### src/rtl/framebuffer_pkg.sv
// Shared definitions for the framebuffer read and write paths: lane geometry
// helpers, the accumulator operation encoding and pixel-mask to byte-strobe expansion.
package framebuffer_pkg;

  localparam int MAX_LANES = 64;
  localparam int MAX_STRB  = 256;

  typedef enum logic [2:0] {
    ACC_HOLD,
    ACC_LOAD,
    ACC_MERGE,
    ACC_FLUSH_LOAD,
    ACC_FLUSH
  } accOp_e;

  function automatic int calcLanes(input int streamWidth, input int pixelWidth);
    return streamWidth / pixelWidth;
  endfunction

  // LANES is expected to be a power of two and at least 2.
  function automatic int calcTagPos(input int lanes);
    return $clog2(lanes);
  endfunction

  // Each set pixel bit becomes bytesPerPixel consecutive byte enables, lane 0 lowest.
  function automatic logic [MAX_STRB-1:0] maskToStrb(input logic [MAX_LANES-1:0] mask,
                                                     input int bytesPerPixel);
    logic [MAX_STRB-1:0] strb;
    logic [MAX_STRB-1:0] laneOnes;
    strb     = '0;
    laneOnes = (MAX_STRB'(1) << bytesPerPixel) - MAX_STRB'(1);
    for (int l = MAX_LANES - 1; l >= 0; l--) begin
      strb = strb << bytesPerPixel;
      if (mask[l]) begin
        strb = strb | laneOnes;
      end
    end
    return strb;
  endfunction

endpackage

### src/rtl/framebuffer_deserializer.sv
// Packs a per-pixel fragment stream into masked memory-word beats, one beat per
// run of consecutive pixels that land in the same word.
module framebuffer_deserializer
  import framebuffer_pkg::*;
#(
  parameter int STREAM_WIDTH = 32,
  parameter int ADDR_WIDTH   = 32,
  parameter int PIXEL_WIDTH  = 16,
  localparam int LANES       = calcLanes(STREAM_WIDTH, PIXEL_WIDTH),
  localparam int TAG_POS     = calcTagPos(LANES),
  localparam int STRB_W      = STREAM_WIDTH / 8,
  localparam int TAG_W       = ADDR_WIDTH - TAG_POS
) (
  input  logic                    aclk,
  input  logic                    areset,
  input  logic                    s_frag_axis_tvalid,
  output logic                    s_frag_axis_tready,
  input  logic [PIXEL_WIDTH-1:0]  s_frag_axis_tdata,
  input  logic [ADDR_WIDTH-1:0]   s_frag_axis_tdest,
  input  logic                    s_frag_axis_tstrb,
  input  logic                    s_frag_axis_tlast,
  output logic                    m_mem_axi_wvalid,
  input  logic                    m_mem_axi_wready,
  output logic [STREAM_WIDTH-1:0] m_mem_axi_wdata,
  output logic [STRB_W-1:0]       m_mem_axi_wstrb,
  output logic                    m_mem_axi_wlast,
  output logic [TAG_W-1:0]        m_mem_waddr
);

  localparam int BYTES_PER_PIXEL = PIXEL_WIDTH / 8;

  logic                    accValid_q, accValid_d;
  logic [TAG_W-1:0]        accTag_q, accTag_d;
  logic [STREAM_WIDTH-1:0] accData_q, accData_d;
  logic [LANES-1:0]        accMask_q, accMask_d;
  logic                    accClosed_q, accClosed_d;
  logic                    accLast_q, accLast_d;

  logic                    wvalid_q, wvalid_d;
  logic [STREAM_WIDTH-1:0] wdata_q, wdata_d;
  logic [STRB_W-1:0]       wstrb_q, wstrb_d;
  logic                    wlast_q, wlast_d;
  logic [TAG_W-1:0]        waddr_q, waddr_d;

  logic [TAG_W-1:0]        fragTag;
  logic [TAG_POS-1:0]      fragLane;
  logic                    outFree;
  logic                    sameWord;
  logic                    accept;
  logic                    flush;
  logic                    keepBeat;
  logic [STRB_W-1:0]       flushStrb;
  accOp_e                  accOp;

  assign fragTag  = s_frag_axis_tdest[ADDR_WIDTH-1:TAG_POS];
  assign fragLane = s_frag_axis_tdest[TAG_POS-1:0];

  assign outFree  = !wvalid_q || m_mem_axi_wready;
  assign sameWord = accValid_q && !accClosed_q && (fragTag == accTag_q);
  assign accept   = s_frag_axis_tvalid && s_frag_axis_tready;

  // A pixel that would displace the accumulator can only enter when the output slot is free.
  assign s_frag_axis_tready = !accValid_q || sameWord || outFree;

  always_comb begin
    accOp = ACC_HOLD;
    if (accept) begin
      if (!accValid_q) begin
        accOp = ACC_LOAD;
      end else if (sameWord) begin
        accOp = ACC_MERGE;
      end else begin
        accOp = ACC_FLUSH_LOAD;
      end
    end else if (accValid_q && accClosed_q && outFree) begin
      accOp = ACC_FLUSH;
    end
  end

  assign flush     = (accOp == ACC_FLUSH_LOAD) || (accOp == ACC_FLUSH);
  assign keepBeat  = (accMask_q != '0) || accLast_q;
  assign flushStrb = STRB_W'(maskToStrb(MAX_LANES'(accMask_q), BYTES_PER_PIXEL));

  always_comb begin
    accValid_d  = accValid_q;
    accTag_d    = accTag_q;
    accData_d   = accData_q;
    accMask_d   = accMask_q;
    accClosed_d = accClosed_q;
    accLast_d   = accLast_q;
    case (accOp)
      ACC_LOAD, ACC_FLUSH_LOAD: begin
        accValid_d  = 1'b1;
        accTag_d    = fragTag;
        accData_d   = '0;
        accMask_d   = '0;
        accClosed_d = s_frag_axis_tlast;
        accLast_d   = s_frag_axis_tlast;
      end
      ACC_MERGE: begin
        accClosed_d = s_frag_axis_tlast;
        accLast_d   = s_frag_axis_tlast;
      end
      ACC_FLUSH: begin
        accValid_d  = 1'b0;
        accMask_d   = '0;
        accClosed_d = 1'b0;
        accLast_d   = 1'b0;
      end
      default: begin
      end
    endcase
    // Lane write lands on top of a fresh load or an ongoing merge alike.
    if (accept && s_frag_axis_tstrb) begin
      for (int l = 0; l < LANES; l++) begin
        if (fragLane == TAG_POS'(l)) begin
          accData_d[l*PIXEL_WIDTH +: PIXEL_WIDTH] = s_frag_axis_tdata;
          accMask_d[l] = 1'b1;
        end
      end
    end
  end

  always_ff @(posedge aclk or posedge areset) begin
    if (areset) begin
      accValid_q  <= 1'b0;
      accTag_q    <= '0;
      accData_q   <= '0;
      accMask_q   <= '0;
      accClosed_q <= 1'b0;
      accLast_q   <= 1'b0;
    end else begin
      accValid_q  <= accValid_d;
      accTag_q    <= accTag_d;
      accData_q   <= accData_d;
      accMask_q   <= accMask_d;
      accClosed_q <= accClosed_d;
      accLast_q   <= accLast_d;
    end
  end

  // Empty words vanish, except an end-of-stream word which goes out with no strobes.
  always_comb begin
    wvalid_d = wvalid_q;
    wdata_d  = wdata_q;
    wstrb_d  = wstrb_q;
    wlast_d  = wlast_q;
    waddr_d  = waddr_q;
    if (outFree) begin
      wvalid_d = 1'b0;
      if (flush && keepBeat) begin
        wvalid_d = 1'b1;
        wdata_d  = accData_q;
        wstrb_d  = flushStrb;
        wlast_d  = accLast_q;
        waddr_d  = accTag_q;
      end
    end
  end

  always_ff @(posedge aclk or posedge areset) begin
    if (areset) begin
      wvalid_q <= 1'b0;
      wdata_q  <= '0;
      wstrb_q  <= '0;
      wlast_q  <= 1'b0;
      waddr_q  <= '0;
    end else begin
      wvalid_q <= wvalid_d;
      wdata_q  <= wdata_d;
      wstrb_q  <= wstrb_d;
      wlast_q  <= wlast_d;
      waddr_q  <= waddr_d;
    end
  end

  assign m_mem_axi_wvalid = wvalid_q;
  assign m_mem_axi_wdata  = wdata_q;
  assign m_mem_axi_wstrb  = wstrb_q;
  assign m_mem_axi_wlast  = wlast_q;
  assign m_mem_waddr      = waddr_q;

endmodule

### config.mk
export PLATFORM = ihp-sg13g2
export DESIGN_NAME = framebuffer_deserializer
export DESIGN_NICKNAME = d
export VERILOG_FILES = /design/src/rtl/framebuffer_pkg.sv /design/src/rtl/framebuffer_deserializer.sv
export SDC_FILE = /design/constraint.sdc
export NUM_CORES = 1
export LEC_CHECK = 0
export BUFFER_PORTS_ARGS = -buffer_cell sg13g2_buf_4
export CAP_MARGIN = 20
export CORE_ASPECT_RATIO = 0.6
export CORE_UTILIZATION = 56
export CTS_BUF_LIST = sg13g2_buf_4 sg13g2_buf_8
export DETAILED_ROUTE_END_ITERATION = 10
export PLACE_DENSITY = 0.83
export SLEW_MARGIN = 10
export SYNTH_ARGS = -nofsm -noshare
export SYNTH_HDL_FRONTEND = slang
export SYNTH_SLANG_ARGS = --single-unit
export TNS_END_PERCENT = 50
### constraint.sdc
create_clock -name aclk -period 3.7 [get_ports aclk]
set_clock_uncertainty 0.1 [all_clocks]
set_input_delay 0.37 -clock aclk [delete_from_list [all_inputs] [get_ports aclk]]
set_output_delay 0.37 -clock aclk [all_outputs]
set_load 0.02 [all_outputs]
### ihp-sg13g2_excerpts/config.mk
# Excerpt of ihp-sg13g2/config.mk
# A value set with ?= is a default, which the design's own settings replace.
export DONT_USE_CELLS += \
sg13g2_lgcp_1 \
sg13g2_sighold \
sg13g2_slgcp_1 \
sg13g2_dfrbp_2
export IO_PLACER_V ?= Metal2
export IO_PLACER_H ?= Metal3
export MIN_ROUTING_LAYER    ?= Metal2
export MAX_ROUTING_LAYER    ?= Metal5
### ihp-sg13g2_excerpts/tech.lef
# Excerpt of ihp-sg13g2/lef/sg13g2_tech.lef
LAYER Metal1
  TYPE ROUTING ;
  DIRECTION HORIZONTAL ;
  PITCH 0.42 ;
  WIDTH 0.16 ;
END Metal1
LAYER Metal2
  TYPE ROUTING ;
  DIRECTION VERTICAL ;
  PITCH 0.48 ;
  WIDTH 0.20 ;
END Metal2
LAYER Metal3
  TYPE ROUTING ;
  DIRECTION HORIZONTAL ;
  PITCH 0.42 ;
  WIDTH 0.20 ;
END Metal3
LAYER Metal4
  TYPE ROUTING ;
  DIRECTION VERTICAL ;
  PITCH 0.48 ;
  WIDTH 0.20 ;
END Metal4
LAYER Metal5
  TYPE ROUTING ;
  DIRECTION HORIZONTAL ;
  PITCH 0.42 ;
  WIDTH 0.20 ;
END Metal5
# Excerpt of ihp-sg13g2/lef/sg13g2_stdcell.lef
SITE CoreSite
  CLASS CORE ;
  SIZE 0.48 BY 3.78 ;
END CoreSite
### ihp-sg13g2_excerpts/setRC.tcl
# Excerpt of ihp-sg13g2/setRC.tcl
# kohm/um and pF/um, for estimates until the routed wires are extracted.
set_layer_rc -layer Metal2 -resistance 2.53519E-03 -capacitance 1.69121E-04
set_layer_rc -layer Metal3 -resistance 1.54329E-03 -capacitance 1.82832E-04
set_layer_rc -layer Metal4 -resistance 6.31424E-04 -capacitance 1.66454E-04
set_layer_rc -layer Metal5 -resistance 6.84051E-04 -capacitance 8.57431E-05
set_wire_rc -signal -resistance 2.07259E-03 -capacitance 1.73072E-04
set_wire_rc -clock -resistance 2.48603E-03 -capacitance 1.44812E-04
### ihp-sg13g2_excerpts/cells.lib
/* Excerpt of the cell library that the flow read, with its values unchanged. Cells: for some kinds
   of gate, the type with the most total area after synthesis of run 1. Some cells of the worst
   setup path after synthesis of run 1 are included. Delay tables are given for some arcs of that
   path. Other cells, attributes and tables are omitted. */
/* ihp-sg13g2/lib/sg13g2_stdcell_typ_1p20V_25C.lib */
library (sg13g2_stdcell_typ_1p20V_25C) {
  delay_model : table_lookup;
  capacitive_load_unit (1,pf);
  leakage_power_unit : "1pW";
  time_unit : "1ns";
  voltage_unit : "1V";
  nom_temperature : 25;
  nom_voltage : 1.2;
  operating_conditions (sg13g2_stdcell_typ_1p20V_25C) {
    process : 1;
    temperature : 25;
    voltage : 1.2;
  }
  lu_table_template (TIMING_DELAY_7x7ds1) {
    variable_1 : input_net_transition;
    variable_2 : total_output_net_capacitance;
  }
  cell (sg13g2_buf_8) {
    area : 23.5872;
    pin (X) {
      direction : "output";
      function : "A";
      max_capacitance : 2.4;
      timing () {
        related_pin : "A";
        timing_sense : positive_unate;
        timing_type : combinational;
        cell_rise (TIMING_DELAY_7x7ds1) {
          index_1 ("0.0186, 0.0966, 0.174, 0.3294, 0.6408, 1.263, 2.5074");
          index_2 ("0.001, 0.1872, 0.312, 0.5184, 0.864, 1.44, 2.4");
          values ( \
            "0.0558704, 0.128711, 0.172578, 0.244419, 0.365035, 0.565099, 0.898737", \
            "0.0936785, 0.167695, 0.211413, 0.283443, 0.403843, 0.604508, 0.938082", \
            "0.118276, 0.194256, 0.23788, 0.309986, 0.430223, 0.630608, 0.964049", \
            "0.153844, 0.234287, 0.277558, 0.348997, 0.468887, 0.668695, 1.00243", \
            "0.202884, 0.292883, 0.335451, 0.406911, 0.526009, 0.725633, 1.05896", \
            "0.269509, 0.377137, 0.419155, 0.489546, 0.608051, 0.806617, 1.13888", \
            "0.359444, 0.487487, 0.536873, 0.606497, 0.725066, 0.923544, 1.25452" \
          );
        }
      }
    }
    pin (A) {
      direction : "input";
      capacitance : 0.00856578;
    }
  }
  cell (sg13g2_dfrbpq_1) {
    area : 48.9888;
    cell_leakage_power : 510.516;
    pin (Q) {
      direction : "output";
      function : "IQ";
      max_capacitance : 0.3;
    }
    pin (CLK) {
      direction : "input";
      capacitance : 0.00276968;
    }
    pin (D) {
      direction : "input";
      capacitance : 0.00141962;
    }
    pin (RESET_B) {
      direction : "input";
      capacitance : 0.00508666;
    }
    ff (IQ,IQN) {
      clear : "RESET_B'";
      clocked_on : "CLK";
      next_state : "D";
    }
  }
  cell (sg13g2_mux2_1) {
    area : 18.144;
    cell_leakage_power : 246.339;
    pin (X) {
      direction : "output";
      function : "(!S*A0)+(S*A1)";
      max_capacitance : 0.3;
    }
    pin (A0) {
      direction : "input";
      capacitance : 0.00278055;
    }
    pin (A1) {
      direction : "input";
      capacitance : 0.00288461;
    }
    pin (S) {
      direction : "input";
      capacitance : 0.00505031;
    }
  }
  cell (sg13g2_nand4_1) {
    area : 10.8864;
    cell_leakage_power : 91.5718;
    pin (Y) {
      direction : "output";
      function : "!(A*B*C*D)";
      max_capacitance : 0.3;
      timing () {
        related_pin : "D";
        timing_sense : negative_unate;
        timing_type : combinational;
        cell_fall (TIMING_DELAY_7x7ds1) {
          index_1 ("0.0186, 0.0966, 0.174, 0.3294, 0.6408, 1.263, 2.5074");
          index_2 ("0.001, 0.0234, 0.039, 0.0648, 0.108, 0.18, 0.3");
          values ( \
            "0.0829563, 0.26089, 0.383439, 0.585524, 0.924268, 1.4886, 2.429", \
            "0.108794, 0.289985, 0.412895, 0.615797, 0.954387, 1.51909, 2.45905", \
            "0.1265, 0.313436, 0.436884, 0.639755, 0.978807, 1.54337, 2.48389", \
            "0.15249, 0.354015, 0.480567, 0.684932, 1.02435, 1.58912, 2.53059", \
            "0.187634, 0.422377, 0.557601, 0.77073, 1.11463, 1.68012, 2.62139", \
            "0.228723, 0.531543, 0.685669, 0.918641, 1.28188, 1.86062, 2.80524", \
            "0.284925, 0.693449, 0.885356, 1.15815, 1.56272, 2.18255, 3.1595" \
          );
        }
      }
    }
    pin (A) {
      direction : "input";
      capacitance : 0.00287103;
    }
    pin (B) {
      direction : "input";
      capacitance : 0.00301034;
    }
    pin (C) {
      direction : "input";
      capacitance : 0.00302907;
    }
    pin (D) {
      direction : "input";
      capacitance : 0.00299934;
    }
  }
  cell (sg13g2_nor2b_1) {
    area : 9.072;
    cell_leakage_power : 130.258;
    pin (Y) {
      direction : "output";
      function : "!(A+!B_N)";
      max_capacitance : 0.3;
    }
    pin (A) {
      direction : "input";
      capacitance : 0.00292348;
    }
    pin (B_N) {
      direction : "input";
      capacitance : 0.00226593;
    }
  }
  cell (sg13g2_nor4_2) {
    area : 21.7728;
    pin (Y) {
      direction : "output";
      function : "!(A+B+C+D)";
      max_capacitance : 0.6;
      timing () {
        related_pin : "A";
        timing_sense : negative_unate;
        timing_type : combinational;
        cell_rise (TIMING_DELAY_7x7ds1) {
          index_1 ("0.0186, 0.0966, 0.174, 0.3294, 0.6408, 1.263, 2.5074");
          index_2 ("0.001, 0.0468, 0.078, 0.1296, 0.216, 0.36, 0.6");
          values ( \
            "0.111204, 0.386114, 0.570494, 0.875226, 1.38517, 2.23498, 3.65122", \
            "0.13666, 0.41212, 0.597162, 0.9026, 1.41326, 2.26325, 3.67965", \
            "0.153314, 0.431654, 0.616906, 0.92241, 1.43355, 2.28362, 3.69974", \
            "0.175937, 0.465974, 0.651832, 0.95763, 1.47227, 2.31937, 3.73643", \
            "0.202236, 0.523651, 0.715443, 1.02435, 1.53574, 2.3867, 3.80406", \
            "0.226634, 0.61119, 0.819002, 1.14323, 1.66535, 2.51877, 3.93516", \
            "0.251214, 0.738489, 0.981652, 1.3404, 1.89618, 2.77534, 4.20275" \
          );
        }
      }
    }
    pin (A) {
      direction : "input";
      capacitance : 0.00575888;
    }
    pin (B) {
      direction : "input";
      capacitance : 0.00571716;
    }
    pin (C) {
      direction : "input";
      capacitance : 0.00567206;
    }
    pin (D) {
      direction : "input";
      capacitance : 0.00553397;
    }
  }
  cell (sg13g2_xnor2_1) {
    area : 14.5152;
    cell_leakage_power : 194.767;
    pin (Y) {
      direction : "output";
      function : "!(A^B)";
      max_capacitance : 0.3;
    }
    pin (A) {
      direction : "input";
      capacitance : 0.00562179;
    }
    pin (B) {
      direction : "input";
      capacitance : 0.00508831;
    }
  }
}
The excerpt's cells in the synthesized netlist of run 1 --
Cells by type:
- dfrbpq_1 | number 134, area of all instances 6564.5 um^2
- mux2_1 | number 126, area of all instances 2286.1 um^2
- xnor2_1 | number 31, area of all instances 450.0 um^2
- nor2b_1 | number 35, area of all instances 317.5 um^2
- nand4_1 | number 10, area of all instances 108.9 um^2
- buf_8 | number 4, area of all instances 94.3 um^2
- nor4_2 | number 2, area of all instances 43.5 um^2
- types not in the excerpt (18) | number 51, area of all instances 511.7 um^2
- total | number 393, area of all instances 10376.6 um^2

Slew, load and delay along the worst setup path after synthesis of run 1 --
No wires, ideal clock.
Launch: path kind input port to flip-flop, input arrival 0.3700 ns
Arcs:
- xnor2_1 | pins A to Y, transitions rise to rise, slew at the input 0.0000 ns, fanout 1, load capacitance 0.0031 pF, cell delay 0.0720 ns
- nand4_1 | pins D to Y, transitions rise to fall, slew at the input 0.0619 ns, fanout 1, load capacitance 0.0058 pF, cell delay 0.1360 ns
- nor4_2 | pins A to Y, transitions fall to rise, slew at the input 0.1061 ns, fanout 3, load capacitance 0.0124 pF, cell delay 0.2072 ns
- a21oi_2 | pins A2 to Y, transitions rise to fall, slew at the input 0.1705 ns, fanout 5, load capacitance 0.0149 pF, cell delay 0.1223 ns
- nor3_1 | pins B to Y, transitions fall to rise, slew at the input 0.0854 ns, fanout 1, load capacitance 0.0027 pF, cell delay 0.1079 ns
- buf_2 | pins A to X, transitions rise to rise, slew at the input 0.0794 ns, fanout 8, load capacitance 0.0444 pF, cell delay 0.1525 ns
- buf_8 | pins A to X, transitions rise to rise, slew at the input 0.0998 ns, fanout 10, load capacitance 0.0481 pF, cell delay 0.1135 ns
- mux2_1 | pins S to X, transitions rise to fall, slew at the input 0.0404 ns, fanout 1, load capacitance 0.0014 pF, cell delay 0.1492 ns
At the end point: arrival time 1.4305 ns, data required time 3.4783 ns, setup slack 2.0478 ns

==> impl_results.md, run 1 <==
* Count of cell types in the netlist at 25
* Clock sink count at ~130
* P_sw at 1.22 mW
* Final WL at 18900 µm
* Residual DRC at 0
* Initial Utilization at between 50% and 60%
* DR vias at 3533
* Mean area per synthesized cell at around 26 µm²
* Tot Pwr at roughly 5.6 mW
* Area grow syn2layout at 28.8%
* Design Area, Final at around 13000 µm²
* Hold buffer count at CTS at 0
* Site Rows at 27
* Placed inst area at about 12000 µm²
* Ys Warns at 1
* Final Hold Viols at 0
* Largest net degree at the start of global routing at 17
* Global route overflow at 0
* Hold Path Origin: s_frag_axis_tdata[7]
* Clk Latency, worst-skew pair at roughly 0.29 ns
* NumNets Final at between 600 and 700
* Pins over their slew limit at 0
* Share of cells above drive strength 1 at roughly 30%
* Status: complete, but fails checks
* Internal Power at between 4 and 5 mW
* Hold WC Path Type: in2reg
* Unrepaired setup endpoints after global routing: false
* First-pass GRT wire length at 29500 µm
* CTS root buf: buf_8
* Syn Nets at between 400 and 500
* Wirelength per Cell at about 32 µm
* Synth top area share at between 60% and 70%
* Worst slew pin tran at between 0.6 and 0.7 ns
* H-Tree Depth at 5
* Reg power frac at roughly half
* Post-synth top area cell: dfrbpq_1
* Total negative slack at 0 ns
* Logic gate share of total power at a little under a quarter
* Max-fanout violation count at 1
* Setup bufs post-CTS at 0
* Worst-path clk slew at 0.02 ns
* Critical Path Start: accTag_q[27]
* Seq/Total Area, Yosys at between 60% and 70%
* Failing checks: fanout limit
* Static Leak at between 400 and 500 nW
* Initial antenna violation count at 0
* CTS tree: built
* Violation count after the first detailed-route iteration at roughly 120
* TritonRoute pass-1 iters at 4
* Syn Inst Count at just under 400
* Die extent in x at about 210 µm
* Most common library cells after synthesis: dfrbpq_1, mux2_1, nor2b_1, xnor2_1, nand4_1
* Tap Count at 0
* WS Path Type: reg2reg
* I/O pins at 124
* Switching part of the total at 21.9%
* Crit. End Element: register
* Worst Path Required at 3.77 ns
* VDD IR max at between 3 and 4 mV
* Worst Path Arrival at 2.42 ns
* Max Cap Viol at 0
* DIE HEIGHT at 140 µm
* Antenna Nets Post-Route at 0
* Final setup viols at 0
* Die area at 29600 µm²
* Clock buffer depth at 3
* Tot GR Track Use at 8.82%
* Synth Cell Area at a little over 10000 µm²
* TritonCTS buffer count at a little under 50
* Max FO, Critical Path at 8
* PwrDens at around 420 nW/µm²
* ANT cells at 0
* Most numerous cell in the Yosys netlist: dfrbpq_1
* PortBufs at approximately 120
* Relative slew slack at about three quarters
* CP Launch Type: register
* Clock power frac at ~26%
* Core area at approximately 18000 µm²
* Top post-synthesis cells by area: dfrbpq_1, mux2_1, xnor2_1
* Synthesis-stage register bit count at approximately 130
* Post-CTS sizing at 0
* Min Tclk post-route at 2.35 ns
* Fmax at between 400 and 500 MHz
* GPL Wtd Cong at between 0.5 and 0.6
* DP Wirelength at around 15000 µm
* Vias per cell at just under 6
* FF-to-FF setup slack at roughly 1.3 ns
* Vias in the first global route at ~4200
* RR Startpoint: accTag_q[27]
* Post-synth top flop: dfrbpq_1
* Tcrit/Tclk final at a little under two thirds
-- metal layers --
metal,vias up,wire length (µm),global-route usage [%],part of all wire (%)
Metal5,-,0,0,0
Metal2,1643,9580,20.5,51
Metal4,0,175,0,0.92
Metal3,20,9180,15.3,48
Metal1,1870,-,-,-
-- final timing paths --
| path | endpoint | cells after the start |
|---|---|---|
| hold reg to reg | m_mem_axi_wdata[28] | 1 |
| max in group asynchronous | accTag_q[30] | 6 |
| min in group asynchronous | accData_q[13] | 2 |
| setup reg to reg | accData_q[24] | 7 |
| setup / recovery | accData_q[24] | 7 |
| hold / removal | accData_q[23] | 2 |
-- registers in the layout (all words and copies together) (netlist names), 2 cells and up --
| signal | count |
|---|---|
| accData_q | 32 |
| m_mem_waddr | 31 |
| m_mem_axi_wdata | 32 |
| accTag_q | 31 |
| m_mem_axi_wstrb | 2 |
| accMask_q | 2 |
-- cell type report --
type,instances,area (µm²)
fill,698,4520
clock buffer,49,1160
inverter,6,32.7
multi-input combinational,231,3460
sequential,134,6560
timing repair buffer,168,2110
clock inverter,6,32.7
-- cells in the final DEF (no fill, tap or decap), types with 2 or more instances in the layout --
| cell type | n |
|---|---|
| nor4_2 | 2 |
| dfrbpq_1 | 134 |
| nand2_1 | 6 |
| nor2b_1 | 35 |
| nand4_1 | 10 |
| nand2b_1 | 2 |
| buf_4 | 123 |
| o21ai_1 | 6 |
| inv_1 | 12 |
| buf_1 | 44 |
| xnor2_1 | 31 |
| mux2_1 | 126 |
| or2_1 | 3 |
| nand3b_1 | 2 |
| buf_8 | 49 |
-- power groups by stage --
| stage | clock network (mW) | logic, mW | registers (mW) |
|---|---|---|---|
| floorplan | 0 | 0.646 | 2.96 |
| global placement | 0 | 1.31 | 2.82 |
| detailed placement | 0 | 1.34 | 2.83 |
| CTS | 1.44 | 1.35 | 2.82 |
| global route | 1.52 | 1.42 | 2.86 |
| finish | 1.43 | 1.32 | 2.82 |
-- per-stage QoR --
| stage | hold slack (ns) | utilization [%] | setup slack (ns) | std cells |
|---|---|---|---|---|
| after CTS | 0.154 | 74.7 | 1.35 | 594 |
| final | 0.170 | 74.7 | 1.35 | 594 |
| after global routing | 0.142 | 74.7 | 1.14 | 594 |
| after detailed placement | 0.200 | 68.1 | 1.14 | 539 |
| after global placement | 0.193 | 68.1 | 1.26 | 539 |
| after floorplan | 0.180 | - | 0.733 | 393 |
-- critical path: stages (launching register included) --
cell and delay (ns):
dfrbpq_1 0.21, xnor2_1 0.12, nand4_1 0.27, nor4_2 0.25, a21oi_2 0.15, nor3_1 0.56, buf_1 0.34, mux2_1 0.22
-- cells by family after synthesis --
group	count (synthesis)	share of synthesized area [%]
AOI/OAI and AO/OA	9	0.874
xor gates and xnor gates	31	4.34
muxes	126	22.0
and+or+nand+nor	65	6.12
DFF	134	63.3
buffers and inverters	28	3.37
Power figures use the tool's default switching activity.
==> run 2: changes to the inputs <==
==> constraint.sdc (replaced) <==
create_clock -name aclk -period 2.2 [get_ports aclk]
set_clock_uncertainty 0.1 [all_clocks]
set_input_delay 0.22 -clock aclk [delete_from_list [all_inputs] [get_ports aclk]]
set_output_delay 0.22 -clock aclk [all_outputs]
set_load 0.02 [all_outputs]
==> run 2 against run 1 <==
Compared with the run above: the flow still finishes with violations (fanout limit); design area grew 2.4%; global-route usage grew 0.19 points; sequential share of layout area shrank 1.1 points; via count grew 0.76%; largest power group unchanged; highest routed layer unchanged.
==> impl_results.md, run 2 (synthesis gave the netlist of run 1 again) <==
* Worst Path Required at 2.28 ns (-1.49 ns)
* Crit. End Element: register
* DP Wirelength at 14900 µm (+2.4%)
* Violation count after the first detailed-route iteration at 137 (+16%)
* Unrepaired setup endpoints after global routing: false
* Worst slew pin tran at 0.284 ns (-0.389 ns)
* PwrDens at 689 nW/µm² (+65%)
* Tot GR Track Use at 9.01% (+0.19 points)
* Site Rows at 27 (unchanged)
* Pins over their slew limit at 0 (unchanged)
* Residual DRC at 0 (unchanged)
* Min Tclk post-route at 2.06 ns
* GPL Wtd Cong at 0.521 (about the same)
* CTS tree: built
* Vias in the first global route at 4110 (-1.8%)
* Clock buffer depth at 3 (unchanged)
* Max-fanout violation count at 1 (unchanged)
* Hold WC Path Type: in2reg
* Max FO, Critical Path at 6 (-2)
* Die extent in x at 211 µm (unchanged)
* Status: complete, but fails checks
* Most common cell after layout, fill and taps aside: dfrbpq_1
* VDD IR max at 7.82 mV (+160%)
* Largest net degree at the start of global routing at 17 (unchanged)
* Core area at 17900 µm² (unchanged)
* Hold buffer count at CTS at 1 (+1)
* Die area at 29600 µm² (unchanged)
* Tap Count at 0 (unchanged)
* First-pass GRT wire length at 29900 µm (+1.1%)
* Worst-path clk slew at 0.03 ns (about the same)
* Max Cap Viol at 0 (unchanged)
* Post-CTS sizing at 0 (unchanged)
* Vias per cell at 5.80 (-2.5%)
* CTS root buf: buf_8
* Internal Power at 7.35 mW (+69%)
* Most frequent cells in the layout: dfrbpq_1, buf_4, mux2_1
* Final WL at 19400 µm (+2.4%)
* Worst Path Arrival at 2.13 ns (-0.29 ns)
* Final Hold Viols at 0 (unchanged)
* Final setup viols at 0 (unchanged)
* Antenna Nets Post-Route at 0 (unchanged)
* TritonRoute pass-1 iters at 4 (unchanged)
* Setup WS post-layout at 0.143 ns (-1.20 ns)
* Clock sink count at 134 (unchanged)
* I/O pins at 124 (unchanged)
* Share of cells above drive strength 1 at 31.1% (+1.5 points)
* WS Path Type: in2reg
* Reg power frac at 50.5% (about the same)
* Total negative slack at 0 ns (unchanged)
* CP Launch Type: primary input
* Fmax at slightly below 500 MHz
* TritonCTS buffer count at 49 (unchanged)
* Global route overflow at 0 (unchanged)
* DR vias at 3560 (+0.76%)
* WHS at 0.0218 ns (-0.148 ns)
* Switching part of the total at 22.0% (+0.033 points)
* Clock power frac at 25.6% (about the same)
* Failing checks: fanout limit
* Initial antenna violation count at 0 (unchanged)
* Static Leak at 400 nW (-1.6%)
* Wirelength per Cell at 31.6 µm (-0.97%)
* ANT cells at 0 (unchanged)
* Clk Latency, worst-skew pair at 0.30 ns (about the same)
* Tot Pwr at 9.43 mW (+69%)
* Initial Utilization at 58.0% (unchanged)
* NumNets Final at 664 (+3.1%)
* Relative slew slack at 88.7% (+16 points)
* H-Tree Depth at 5 (unchanged)
* Pre-CTS setup slack at 0.192 ns (-0.951 ns)
* Tcrit/Tclk final at slightly above 90%
* DIE HEIGHT at 140 µm (unchanged)
* P_sw at 2.07 mW (+69%)
* Logic gate share of total power at 23.8% (about the same)
* Setup bufs post-CTS at 0 (unchanged)
* PortBufs at 123 (unchanged)
* Area grow syn2layout at 31.8%
==> run 2: cell types whose count changed in the layout (fill, tap and decap cells not counted) <==
cell           before  now
inv_1              12   11
buf_4             123  128
buf_1              44   37
buf_2               1   10
inv_2               0    1
dlygate4sd3_1       0   13
==> run 2: worst paths after layout <==
check                                     endpoint             startpoint  slack, ns  cells after the start
max in group asynchronous       m_mem_axi_wdata[1]                 areset       1.25                      5
worst min-delay path                  accTag_q[10]  s_frag_axis_tdest[11]       0.02                      2
worst min register to register  m_mem_axi_wdata[9]           accData_q[9]       0.21                      1
worst max register to register       accData_q[19]            accTag_q[6]       0.30                      8
worst max-delay path                 accData_q[19]   s_frag_axis_tdest[7]       0.14                     10
min in group asynchronous          m_mem_waddr[20]                 areset       0.21                      3
==> run 2: metrics by stage <==
stage	cell area, µm²	utilization, %	instances
after floorplan	10400	-	393
final	13700	76.5	614
after global routing	13700	76.5	614
after global placement	12300	68.7	546
after detailed placement	12300	68.7	546
after CTS	13500	75.4	602
==> run 2: final cells by class <==
cell class / instances / area [µm²]
Sequential cell: 134 / 6560
Fill cell: 660 / 4200
Multi-Input combinational cell: 231 / 3460
Timing Repair Buffer: 188 / 2430
Clock buffer: 49 / 1160
Inverter: 6 / 34.5
Clock inverter: 6 / 32.7
==> run 2: power by group through the flow <==
stage                     combinational [mW]  sequential [mW]  clock [mW]
after floorplan                         1.09             4.97           0
after global placement                  2.22             4.77           0
after detailed placement                2.27             4.78           0
after CTS                               2.27             4.78        2.43
after global routing                    2.40             4.85        2.57
final                                   2.25             4.76        2.41
==> run 2: critical path, stage by stage <==
cell and delay, ns:
dlygate4sd3_1 0.35, buf_4 0.09, xnor2_1 0.09, nand4_1 0.20, nor4_2 0.31, a21oi_2 0.18
nor3_1 0.13, buf_2 0.15, buf_1 0.19, mux2_1 0.20
==> run 2: metal layers <==
metal	vias to the layer above	global-route usage [%]	wire [µm]
Metal2	1629	21.0	9970
Metal5	-	0	0
Metal1	1910	-	-
Metal3	21	15.6	9340
Metal4	0	0	81
